===== config.mk =====
export PLATFORM = asap7
export DESIGN_NAME = umi_port_arbiter
export DESIGN_NICKNAME = d
export VERILOG_FILES = /design/src/rtl/umi_port_arbiter.sv
export SDC_FILE = /design/constraint.sdc
export NUM_CORES = 1
export LEC_CHECK = 0
export ABC_AREA = 0
export BUFFER_PORTS_ARGS = -buffer_cell BUFx2_ASAP7_75t_R
export CAP_MARGIN = 20
export CORE_UTILIZATION = 30
export CORNER = BC
export DETAILED_ROUTE_END_ITERATION = 8
export PLACE_DENSITY_LB_ADDON = 0.08
export SYNTH_ARGS = -nofsm -noshare
export SYNTH_HDL_FRONTEND = slang
export SYNTH_SLANG_ARGS = --single-unit

===== constraint.sdc =====
# times in ps, capacitances in fF
create_clock -name clk -period 635 [get_ports clk]
set_input_delay 0 -clock clk [delete_from_list [all_inputs] [get_ports clk]]
set_output_delay 0 -clock clk [all_outputs]
set_load 2 [all_outputs]

===== src/rtl/umi_port_arbiter.sv =====
// Per-output-port arbiter for the UMI crossbar: fixed-priority, round-robin and aged
// round-robin grant selection, with the grant held across sink backpressure.
module umi_port_arbiter #(
  parameter int unsigned N       = 4,
  parameter int unsigned AGEW    = 4,
  parameter int unsigned AGE_MAX = 12
) (
  input  logic         clk,
  input  logic         nreset,
  input  logic [1:0]   mode,
  input  logic [N-1:0] mask,
  input  logic [N-1:0] umi_in_request,
  output logic [N-1:0] umi_in_ready,
  output logic         umi_out_valid,
  input  logic         umi_out_ready,
  output logic [N-1:0] grant,
  output logic [N-1:0] starved
);

  localparam int unsigned IW = $clog2(N);
  localparam logic [AGEW-1:0] AgeMax = AGEW'(AGE_MAX);
  localparam logic [AGEW-1:0] AgeSat = {AGEW{1'b1}};

  logic            en_q;
  logic            hold_q;
  logic [IW-1:0]   hold_idx_q;
  logic [IW-1:0]   ptr_q;
  logic [IW-1:0]   ptr_d;
  logic [AGEW-1:0] age_q [N];
  logic [AGEW-1:0] age_d [N];
  logic [N-1:0]    starved_q;

  logic [N-1:0]    req;
  logic [N-1:0]    aged;
  logic [IW-1:0]   gidx;
  logic [IW-1:0]   rr_idx;
  logic            gany;
  logic            xfer;

  assign req = umi_in_request & ~mask;

  // Loops run from the lowest priority candidate upward so the last hit is the winner.
  always_comb begin
    gidx   = '0;
    gany   = 1'b0;
    rr_idx = '0;
    for (int i = 0; i < int'(N); i++) begin
      aged[i] = req[i] && (age_q[i] >= AgeMax);
    end
    if (en_q) begin
      if (hold_q && req[hold_idx_q]) begin
        gany = 1'b1;
        gidx = hold_idx_q;
      end else if (mode == 2'b00 || (mode[1] && |aged)) begin
        for (int i = int'(N) - 1; i >= 0; i--) begin
          if (mode == 2'b00 ? req[i] : aged[i]) begin
            gany = 1'b1;
            gidx = IW'(i);
          end
        end
      end else begin
        for (int k = int'(N) - 1; k >= 0; k--) begin
          rr_idx = IW'((int'(ptr_q) + k) % int'(N));
          if (req[rr_idx]) begin
            gany = 1'b1;
            gidx = rr_idx;
          end
        end
      end
    end
  end

  always_comb begin
    grant = '0;
    if (gany) begin
      grant[gidx] = 1'b1;
    end
  end

  assign umi_out_valid = gany;
  assign umi_in_ready  = grant & {N{umi_out_ready}};
  assign xfer          = gany & umi_out_ready;
  assign starved       = starved_q;
  assign ptr_d         = (gidx == IW'(N - 1)) ? '0 : gidx + 1'b1;

  always_comb begin
    for (int i = 0; i < int'(N); i++) begin
      if (!req[i] || (xfer && gidx == IW'(i))) begin
        age_d[i] = '0;
      end else if (age_q[i] != AgeSat) begin
        age_d[i] = age_q[i] + 1'b1;
      end else begin
        age_d[i] = age_q[i];
      end
    end
  end

  always_ff @(posedge clk or negedge nreset) begin
    if (!nreset) begin
      en_q       <= 1'b0;
      hold_q     <= 1'b0;
      hold_idx_q <= '0;
      ptr_q      <= '0;
      starved_q  <= '0;
      for (int i = 0; i < int'(N); i++) begin
        age_q[i] <= '0;
      end
    end else begin
      en_q   <= 1'b1;
      hold_q <= gany & ~umi_out_ready;
      if (gany && !umi_out_ready) begin
        hold_idx_q <= gidx;
      end
      if (xfer && mode != 2'b00) begin
        ptr_q <= ptr_d;
      end
      for (int i = 0; i < int'(N); i++) begin
        age_q[i]     <= age_d[i];
        starved_q[i] <= (age_d[i] >= AgeMax);
      end
    end
  end

endmodule


Word-level counts from Yosys, hierarchy flattened
Cells that the tools add are included.

Input port bits: 13. Flip-flop bits (word level): 26. Output and inout bits: 13.

Add/sub/neg operators: 8. Equal/unequal tests: 7. Bitwise logic cells: 6. Muxes and demuxes: 48. Reduce and logical (&&, ||, !) cells: 27. Magnitude comparators: 15.

Operators with widths (number): 2-to-1 mux 4 bit (9); >= comparator 4 bit (second input constant) (8); 2-to-1 mux 2 bit (12); 2-to-1 mux 1 bit (21); less-than comparator 2 x 3 -> 1 bit (second input constant) (6); adder 4 x 1 -> 4 bit (second input constant) (4); inequality test 4 bit (second input constant) (4); logical AND 1 bit (13); binary-select mux 1 bit (select 2 bit) (5); bitwise AND 4 bit (2); zero test 1 bit (5); logical OR 1 bit (5); adder 2 x 1 -> 2 bit (second input constant) (2); adder 2 bit (second input constant) (2); equality test 2 bit (second input constant) (2); zero test 2 bit (2); NOT 4 bit (1); OR reduction 4 bit (1); bitwise AND 1 bit (2); demux 1 bit (select 2 bit) (1); equality test 2 x 1 -> 1 bit (second input constant) (1); >= comparator 2 x 1 -> 1 bit (second input constant) (1); nonzero test 2 bit (1); NOT 1 bit (1).

Logic depth before layout (Yosys ltp)
Gate-level depths: netlist (run 1).

Depth in word-level cells: 17. Depth in mapped cells: 9. Gate-level depth less buffers: 8.

Least setup slack after synthesis (run 1)
No wires, ideal clock.

Kind: register -> register. Start: register age_q[7] (netlist bit). End: register age_q[5] (netlist bit). Path slack: 400.2 ps. Arrival: 219.9 ps. Buffers on the path: 0. Stages on the path, launching flop included: 8. Cells stage by stage: DFFASRHQNx1 NOR2x1 OA211x2 OA33x2 OR4x1 AO31x2 NAND3x2 AND4x2.

RTL lines: from (decl) (line 29) `logic [AGEW-1:0] age_q [N];`; from (signal, indexed assignment) (line 118) `age_q[i] <= age_d[i];`.

Worst setup path after layout (run 1)
Start: register age_q[6] (netlist bit). End: output port umi_in_ready[1].

Cells in the longest elaborated chain, start to end: 15. Elaborated cells between the ends (all ways): 25.

RTL lines: >= comparator 4 bit (*) (line 48) `aged[i] = req[i] && (age_q[i] >= AgeMax);`; logical AND 1 bit (*) (line 48); 2-to-1 mux 1 bit (line 56) `if (mode == 2'b00 ? req[i] : aged[i]) begin`; 2-to-1 mux 2 bit (3 in a row) (line 56); 2-to-1 mux 2 bit (line 54) `end else if (mode == 2'b00 || (mode[1] && |aged)) begin`; 2-to-1 mux 2 bit (line 51) `if (hold_q && req[hold_idx_q]) begin`; 2-to-1 mux 2 bit (line 50) `if (en_q) begin`; less-than comparator 2 x 3 -> 1 bit (not written as such) / >= comparator 2 x 1 -> 1 bit (equally long branches) (line 76) `grant[gidx] = 1'b1;`; logical AND 1 bit (not written as such) (line 76); 2-to-1 mux 1 bit (not written as such) (line 76); demux 1 bit (select 2 bit) (line 76); 2-to-1 mux 4 bit (*) (line 75) `if (gany) begin`; bitwise AND 4 bit (*) (line 81) `assign umi_in_ready = grant & {N{umi_out_ready}};`; to (decl) (line 13) `output logic [N-1:0] umi_in_ready,`.

Every way passes the cells marked *; elsewhere a longest branch is shown, timed or not.

==> reports/qor.txt, run 1 <==
Status = complete, no violations
Final Util = 0.381
Area share of the leading cell type in the synthesized netlist = 0.394
Max cap viols = 0
First-pass GRT wire length = 882 um
GR Overflow Total = 0
Worst Tran Pin Value = 85.8 ps
Post-Synthesis Mean Instance Area = 0.136 um^2
Number of setup buffers added after CTS = 0
Final Hold Fails = 0
CP max FO = 10
Final Power = 108 uW
CTS Buf Count = 3
Post-synth top area cell = DFFASRHQNx1
Setup ws final = 343 ps
Clock Latency Late Sink = 39 ps
Max Slew Vio Count = 0
Core region area = 80.8 um^2
Reg clk slew, reported paths = 35 ps
Starting Density = 0.309
Flops & latches, synth = 26
Pwr dens = 3520 mW/mm^2
# fillers = 450
Share of cells above drive strength 1 = 0.371
CTS tree = built
Crit path kind = reg2out
Final nets = 263
Top Family by Delay on Critical Path = compound AO/OA/AOI/OAI gates
Sequential-to-total area share from yosys stat = 0.394
Nature of the critical path endpoint = output port
Clock skew = 4.35 ps
Pre-CTS setup slack = 384 ps
Initial detailed-routing violation count = 56
Ys async rst share = 1.00
Die span in x = 11.1 um
Switching component of the power = 43.7 uW
Final ANT Viol Nets = 0
Slowest CP cell = DFFASRHQNx1
Synth Warn # = 1
Number of I/O pins = 26
Period utilization = 0.459
Rel. slew slack = 0.732
Hold Buf Count CTS = 11
Max incr delay on CP = 57 ps
Minimum clock period = 292 ps
# diodes = 0
Worst Path Buf+Inv = 2
H-tree depth = 1
Max IR drop VDD = 858 uV
Via count = 1887
Data required time at the worst endpoint = 635 ps
Root Driver = BUFx2
Cell with the most instances after synthesis = INVx1
DRC violations left = 0
Synth Cell Area = 25.0 um^2
Post-Syn Instances = 184
DR pass1 iterations = 2
Synth top cells by count = INVx1, DFFASRHQNx1, NAND2x1
Sequential Power Share = 0.429
Pin count of the biggest net entering global routing = 27
Unrepaired setup endpoints after global routing = no
Tot GR Track Use = 0.0557
Cell Count, Final, Fillers Out = 314
Clk sinks = 26
Vias in the first global route = 1846
Synth Flop Type = DFFASRHQNx1
Critical path, cell by cell = NOR2x1 -> OA211x2 -> OA33x2 -> OR4x1 -> AO31x2 -> OR3x2 -> INVx1 -> BUFx2
Die ar. = 124 um^2
Static Leak = 14.5 nW
Clock network fraction of total power = 0.238
Post-CTS Resized = 0
Hold/Removal Path Class = in2async
Startpoint types = flop
Synth area leaders = DFFASRHQNx1, INVx1, NAND2x1
Distinct cells, synth = 34
Dpl cells = 300
Layout area overhead = 23.3%
Combinational share of power = 0.333
P_int = 64.7 uW
Post-DP HPWL = 420 um
Die H = 11.1 um
Setup violations, final = 0
Final Wtd Congestion = 0.512
Sw Ratio = 0.403
Post-Route Setup TNS = 0 ps
Vias per cell = 6.01
Max Clock Freq = 3.43 GHz
CP Data Arrival Time = 292 ps
Drt wl/cell = 1.73 um
I/O Buffers = 25
DRT Wirelength = 542 um
Clock Path Buffers = 2
Row cnt = 33
-- cell families after synthesis --
family	count (synthesis)	share of synthesized area
AND/OR/NAND/NOR	80	0.331
AO/OA/AOI/OAI	42	0.209
buffers and inverters	35	0.0641
flip-flops	26	0.394
other	1	0.00175
-- power groups by stage --
stage               Clock [mW]  Sequential [mW]  Combinational, mW
CTS                     0.0267           0.0466             0.0363
floorplan                    0           0.0460             0.0285
global placement             0           0.0479             0.0350
global route            0.0281           0.0469             0.0380
finish                  0.0258           0.0466             0.0361
detailed placement           0           0.0479             0.0349
-- final timing paths --
kind	cells after the start	endpoint	start	slack (ps)
hold reg to reg	2	age_q[7]	age_q[7]	56
min in group clk	4	age_q[9]	mask[1]	4
hold / removal	4	age_q[0]	nreset	4
setup / recovery	8	umi_in_ready[1]	age_q[6]	343
max in group asynchronous	4	age_q[12]	nreset	611
setup reg to reg	8	age_q[15]	age_q[6]	376
-- worst min-delay path, stage by stage --
cell and delay, ps:
BUFx2 10, BUFx2 11, BUFx2 11, BUFx2 39
-- sequential cells by signal (all words and copies together), names as in the netlist --
name	flops
age_q	16
starved	4
hold_idx_q	2
ptr_q	2
en_q	1
hold_q	1
-- placed cells by master (no fill, tap or decap), types with 5 or more instances in the layout --
cell / count
AND2x2: 7
AND3x1: 7
AND3x2: 6
AND4x2: 8
AO21x1: 9
BUFx2: 39
DFFASRHQNx1: 26
INVx1: 32
NAND2x1: 15
NOR2x1: 8
OA21x2: 8
OAI21x1: 6
OR3x1: 13
OR4x1: 5
TIEHIx1: 27
-- per-layer routing --
layer  up-vias  wire (um)  track usage
M7           -          0            0
M6           0          0            0
M5           0         18       0.0156
M4          20         41       0.0147
M3          88        275        0.118
M2        1037        208        0.121
M1         742          -            -
-- through the flow --
stage	hold WS, ps	instance area, um^2
after floorplan	-16.9	26.1
after global routing	4.36	30.8
final	3.84	30.8
after CTS	3.27	30.8
after detailed placement	17.0	29.8
after global placement	16.6	29.8
-- cell type report --
| class | instances | area (um^2) | share of cell area |
|---|---|---|---|
| multi-input cells | 122 | 13.5 | 0.438 |
| flip-flops and latches | 26 | 9.86 | 0.320 |
| repair buffers | 36 | 2.62 | 0.0851 |
| well taps | 66 | 1.92 | 0.0624 |
| inverters | 34 | 1.52 | 0.0492 |
| tie cells | 27 | 1.18 | 0.0383 |
| clock buffers | 3 | 0.219 | 0.00710 |
Power figures use the tool's default switching activity.
==> inputs of run 2 (changes only) <==
ABC_AREA = 1   (was 0)
clock period = 250 ps   (was 635 ps; I/O delays follow)
==> run 2 against run 1 <==
  * Critical path type unchanged
  * Area after synthesis grew 24%
  * Sequential cell count did not move
  * Power increased to 9.0 times the previous value
  * Core utilization up 1.7 points
  * First-iteration DRC count fell by 66%
  * The run now ends with setup timing unresolved
  * Largest power group is now combinational logic
  * Highest routed layer unchanged
  * Critical path depth grew 4
  * Die area increased by 20%
  * Global-route usage fell by 0.088 points
  * Clock skew shrank 1.3 ps
  * Sequential power grew to 3.0 times the previous value
  * Sequential share of layout area is 7.6 points lower
==> reports/qor.txt, run 2 <==
Hold/Removal Path Class = in2reg
Post-Synthesis Mean Instance Area = 0.119 um^2 (-13%)
Synth Warn # = 1 (unchanged)
M2 wire length = 271 um (+30%)
Final ANT Viol Nets = 0 (unchanged)
Critical path, cell by cell = BUFx6f -> XOR2x2 -> BUFx6f -> NOR3x2 -> NOR2x1 -> OAI21x1 -> NAND2x1 -> AOI21x1 -> NAND3x1 -> BUFx3 -> NOR2x1 -> BUFx3
Core region area = 101 um^2 (+25%)
Share of cells above drive strength 1 = 0.260 (-0.111)
Synth Cell Area = 31.1 um^2 (+24%)
Worst Reg-to-Reg Cells = 14 (+6)
GR Overflow Total = 0 (unchanged)
Nature of the critical path endpoint = output port
Synth Flop Type = DFFASRHQNx1
Largest register by flop count = age_q
Layout area overhead = 29.8%
Slowest CP cell = DFFASRHQNx1
CP Data Arrival Time = 275 ps (-17 ps)
Post-DP HPWL = 528 um (+26%)
Pin count of the biggest net entering global routing = 27 (unchanged)
Worst Path Buf+Inv = 4 (+2)
Status = finished, violations left
Initial detailed-routing violation count = 19 (-66%)
Post-synth top area cell = DFFASRHQNx1
Synth top cells by count = INVx1, NOR2x1, NAND2x1
Distinct cells, synth = 21 (-38%)
Minimum clock period = 275 ps
Unrepaired setup endpoints after global routing = yes
Hold Path Cell Cnt = 4
# diodes = 0 (unchanged)
Rel. slew slack = 0.734 (+0.00228)
Finished layout cell area = 40.4 um^2 (+31%)
Pwr dens = 24200 mW/mm^2 (+590%)
Ys async rst share = 1.00 (unchanged)
Setup ws final = -24.8 ps (-368 ps)
Flops & latches, synth = 26 (unchanged)
Final nets = 369 (+40%)
Failing checks = setup timing
Die ar. = 148 um^2 (+20%)
Area share of the leading cell type in the synthesized netlist = 0.317 (-0.0774)
CP max FO = 6 (-4)
Cell Count, Final, Fillers Out = 428 (+36%)
Data required time at the worst endpoint = 250 ps (-385 ps)
Reg-to-Reg Start = ptr_q[0]
Hold Crit Endpoint = age_q[0]
Max IR drop VDD = 9310 uV (+990%)
Most common cell after layout, fill and taps aside = NOR2x1
Cell with the most instances after synthesis = INVx1
Clk sinks = 26 (unchanged)
Static Leak = 20.5 nW (+42%)
Die span in x = 12.2 um (+9.5%)
Number of I/O pins = 26 (unchanged)
DR pass1 iterations = 2 (unchanged)
Clock Latency Late Sink = 37 ps (-2 ps)
Synth area leaders = DFFASRHQNx1, NOR2x1, NAND2x1
Reg2reg end = age_q[12]
Reg clk slew, reported paths = 31 ps (-4 ps)
Root Driver = BUFx2
Post-Syn Instances = 262 (+42%)
HP Start = mask[3]
M4 wire len = 20 um (-51%)
Crit path kind = reg2out
Via count = 2303 (+22%)
Tot GR Track Use = 0.0549 (-0.000879)
Max incr delay on CP = 47 ps (-11 ps)
R2R setup slack = -14 ps (-390 ps)
Clock skew = 3.02 ps (-1.33 ps)
Period utilization = 1.10
Max reg flops = 16 (unchanged)
Die H = 12.2 um (+9.5%)
Max cap viols = 0 (unchanged)
CTS tree = built
Drt wl/cell = 1.51 um (-13%)
Worst Tran Pin Value = 85.1 ps (-0.729 ps)
CTS Buf Count = 3 (unchanged)
Final Wtd Congestion = 0.563 (+10%)
H-tree depth = 1 (unchanged)
Clock Path Buffers = 2 (unchanged)
Startpoint types = flop
Sequential-to-total area share from yosys stat = 0.317 (-0.0774)
DR WL M3 = 332 um (+21%)
Vias in the first global route = 2224 (+20%)
Commonest cells after routing, fill and taps aside = NOR2x1, INVx1, NAND2x1
Max Clock Freq = 3.64 GHz
First-pass GRT wire length = 1050 um (+19%)
Starting Density = 0.307 (-0.00256)
Row cnt = 37 (+12%)
DP Area = 37.1 um^2 (+24%)
Vias per cell = 5.38 (-10%)
Post-Route Setup TNS = -291 ps (-291 ps)
I/O Buffers = 25 (unchanged)
Setup violations, final = 29 (+29)
DRT Wirelength = 646 um (+19%)
Top Family by Delay on Critical Path = buffers and inverters
DRC violations left = 0 (unchanged)
CP Launch Point = ptr_q[0]
Final Hold Fails = 0 (unchanged)
Dpl cells = 398 (+33%)
Max Slew Vio Count = 0 (unchanged)
==> run 2: worst max-delay path by stage <==
stage,slack (ps),cells past startpoint,to
final,-25,12,umi_in_ready[3]
after global routing,-37,12,umi_in_ready[3]
after CTS,-28,12,umi_in_ready[3]
after detailed placement,1,12,age_q[7]
after global placement,1,12,age_q[7]
after floorplan,7,12,age_q[4]
==> run 2: area by class of cell <==
cell class | count | area, um^2
repair buffers | 65 | 5.63
fillers | 587 | 61.0
multi-input cells | 179 | 18.8
flip-flops and latches | 26 | 9.86
tie cells | 27 | 1.18
well taps | 74 | 2.16
clock buffers | 3 | 0.219
inverters | 54 | 2.57
==> run 2: kinds of logic (layout without fill, tap and decap cells) <==
family	count (synthesis)	after routing	synth area share
AOI/OAI and AO/OA	62	62	0.218
xor gates and xnor gates	1	1	0.00515
buffers and inverters	56	122	0.0923
DFF	26	26	0.317
other	1	27	0.00141
and+or+nand+nor	116	116	0.366
==> run 2: where the power goes <==
group          switching [mW]  internal [mW]
clock network          0.0463         0.0166
registers              0.0157          0.126
logic                   0.425          0.347
total                   0.487          0.490
==> run 2: tightest hold or removal path, delay by kind of cell <==
| kind | cells | cell delay [ps] |
|---|---|---|
| AO/OA/AOI/OAI | 2 | 24 |
| buffers and inverters | 1 | 13 |
| AND/OR/NAND/NOR | 1 | 18 |
==> run 2: through the flow <==
| stage | setup slack [ps] | power, mW | utilization | hold WS (ps) |
|---|---|---|---|---|
| 6_report | -24.8 | 0.977 | 0.398 | 3.46 |
| 5_1_grt | -37.2 | 1.02 | 0.398 | 3.67 |
| 4_1_cts | -28.0 | 0.920 | 0.387 | 1.01 |
| 3_5_place_dp | 1.07 | 0.748 | 0.366 | 16.3 |
| 3_3_place_gp | 1.41 | 0.750 | 0.366 | 16.6 |
| 2_1_floorplan | 7.13 | 0.638 | - | -16.9 |
==> run 2: routing by layer <==
layer,GRT usage,part of all wire
M2,0.120,0.42
M3,0.118,0.51
M4,0.0102,0.031
M5,0.0185,0.034
M6,0,0
M7,0,0
==> run 2: timing repair <==
item,4_1_cts,5_1_grt
setup buffers,14,7
gates resized for setup,11,9
endpoints found under the hold margin,40,2
gates cloned,0,0
hold buffers,7,1
endpoints found under the setup margin,21,31
pin swaps,17,22
==> inputs of run 3 (changes only) <==
clock period = 320 ps   (was 250 ps; I/O delays follow)
==> run 3 against run 2 <==
  * The flow now finishes without violations
  * Clock-buffer cell count unchanged
  * Sequential share of layout area rose by 2.5 points
  * Wire length shrank 1.9%
  * Global-route usage down 0.19 points
  * Power down 39%
  * Core utilization down 3.7 points
  * Clock power is 21% lower
  * Sequential power shrank 18%
  * Die area is the same
  * Register-to-register slack better by 47 ps
  * Hold slack got worse by 2.4 ps
==> reports/qor.txt, run 3 (synthesis gave the netlist of run 2 again) <==
Worst path most repeated cell = OAI21x1
Pwr dens = 16200 mW/mm^2 (-33%)
CTS tree = built
Row cnt = 37 (unchanged)
Max incr delay on CP = 55 ps (+9 ps)
Share of cells above drive strength 1 = 0.156 (-0.104)
Vias per cell = 5.70 (+5.9%)
Final Hold Fails = 0 (unchanged)
Hold/Removal Path Class = in2reg
# fillers = 572 (-2.6%)
Number of I/O pins = 26 (unchanged)
Static Leak = 16.5 nW (-20%)
Final ANT Viol Nets = 0 (unchanged)
DRT Wirelength = 634 um (-1.9%)
Final nets = 336 (-8.9%)
Slowest CP cell = DFFASRHQNx1
GR Overflow Total = 0 (unchanged)
Vias in the first global route = 2134 (-4.0%)
CTS Buf Count = 3 (unchanged)
Crit path capture = grant[0]
Post-Route Setup TNS = 0 ps (+291 ps)
Rel. slew slack = 0.718 (-0.0163)
I/O Buffers = 25 (unchanged)
Clock Latency Late Sink = 37 ps (about the same)
Startpoint types = flop
Unrepaired setup endpoints after global routing = no
Final Wtd Congestion = 0.544 (-3.4%)
Reg-to-Reg Start = ptr_q[0]
Post-CTS Resized = 0 (-11)
CP Launch Point = ptr_q[0]
Worst Tran Pin Value = 90.3 ps (+5.23 ps)
Clock skew = 3.62 ps (+0.593 ps)
Clk sinks = 26 (unchanged)
Combinational share of power = 0.717 (-0.073)
Commonest cells after routing, fill and taps aside = INVx1, NOR2x1, NAND2x1
Period utilization = 0.943
Sequential Power Share = 0.198 (+0.053)
Pin count of the biggest net entering global routing = 27 (unchanged)
Layout area overhead = 17.7%
HP Start = mask[2]
Via count = 2251 (-2.3%)
Die ar. = 148 um^2 (unchanged)
Root Driver = BUFx2
Clock Path Buffers = 2 (unchanged)
DP Area = 36.0 um^2 (-3.0%)
Most common cell after layout, fill and taps aside = INVx1
Max cap viols = 0 (unchanged)
Largest register by flop count = age_q
Max reg flops = 16 (unchanged)
P_int = 256 uW (-48%)
Final Power = 592 uW (-39%)
R2R setup slack = 33 ps (+47 ps)
# diodes = 0 (unchanged)
Minimum clock period = 302 ps
Drt wl/cell = 1.61 um (+6.3%)
DR pass1 iterations = 3 (+1)
Switching component of the power = 335 uW (-31%)
Sw Ratio = 0.566 (+0.0680)
Finished layout cell area = 36.6 um^2 (-9.3%)
Data required time at the worst endpoint = 320 ps (+70 ps)
Setup violations, final = 0 (-100%)
Final Util = 0.361 (-0.0372)
Clock network fraction of total power = 0.084 (+0.020)
Tot GR Track Use = 0.0529 (-0.00194)
Nature of the critical path endpoint = output port
Register area = 9.86 um^2 (unchanged)
Core region area = 101 um^2 (unchanged)
Number of setup buffers added after CTS = 0 (-14)
DRC violations left = 0 (unchanged)
Starting Density = 0.307 (unchanged)
First-pass GRT wire length = 1010 um (-4.2%)
H-tree depth = 1 (unchanged)
Max Clock Freq = 3.31 GHz
Die H = 12.2 um (unchanged)
Crit path kind = reg2out
Status = complete, no violations
Initial detailed-routing violation count = 42 (+23)
Reg2reg end = age_q[8]
Critical path, cell by cell = BUFx3 -> INVx8 -> OAI21x1 -> NAND3x1 -> NAND2x1 -> INVx2 -> OAI21x1 -> NOR2x1 -> OAI21x1 -> NAND2x1 -> AND3x1 -> BUFx2
Reg clk slew, reported paths = 33 ps (+2 ps)
Max IR drop VDD = 6290 uV (-32%)
Worst Reg-to-Reg Cells = 12 (-2)
Die span in x = 12.2 um (unchanged)
CP Data Arrival Time = 302 ps (+27 ps)
Max Slew Vio Count = 0 (unchanged)
CP max FO = 9 (+3)
Multi-input gate area = 18.3 um^2 (-2.4%)
Post-DP HPWL = 529 um (+0.23%)
run 3: changes by cell type in the layout (fill, tap and decap cells not counted), sizes merged:
cell,change
BUF,-33
run 3: through the flow:
step | worst slack [ps] | instances | hold WS (ps)
floorplan | 77.1 | 288 | -16.9
global placement | 40.6 | 386 | 16.3
detailed placement | 40.3 | 386 | 16.1
CTS | 17.9 | 395 | 0.0297
global route | 2.23 | 395 | 0.455
finish | 18.3 | 395 | 1.03
run 3: worst max-delay path: cells and delay by family (launching register included):
family	cells	cell delay (ps)
flops	1	55
buf+inv	4	67
simple gates	5	93
compound gates	3	42
run 3: layout make-up:
class,count,area share
multi-input cells,179,0.501
flip-flops and latches,26,0.269
inverters,54,0.0689
repair buffers,32,0.0641
well taps,74,0.0589
tie cells,27,0.0322
clock buffers,3,0.00597
run 3: what timing repair did:
action | 4_1_cts | 5_1_grt
hold buffers | 6 | 0
hold endpoints to repair | 38 | 0
setup endpoints to repair | 0 | 0
run 3: routing by layer:
metal,track usage,share of wire,wire [um],vias up
M1,-,-,-,905
M2,0.115,0.41,257,1260
M3,0.117,0.53,337,64
M4,0.00936,0.033,21,22
M5,0.0135,0.025,16,0
M6,0,0,0,0
M7,0,0,0,-
run 3: how the worst min path moves through the flow:
| stage | to | depth (start not counted) |
|---|---|---|
| 2_1_floorplan | age_q[0] | 0 |
| 3_3_place_gp | starved[1] | 1 |
| 6_report | age_q[7] | 4 |
| 4_1_cts | age_q[4] | 4 |
| 3_5_place_dp | age_q[8] | 1 |
| 5_1_grt | age_q[7] | 4 |
run 3: power groups by stage:
stage               Combinational, mW  Sequential, mW  Clock (mW)
CTS                             0.428           0.118      0.0512
finish                          0.424           0.117      0.0499
global route                    0.446           0.119      0.0554
detailed placement              0.425           0.120           0
global placement                0.428           0.120           0
floorplan                       0.385           0.113           0
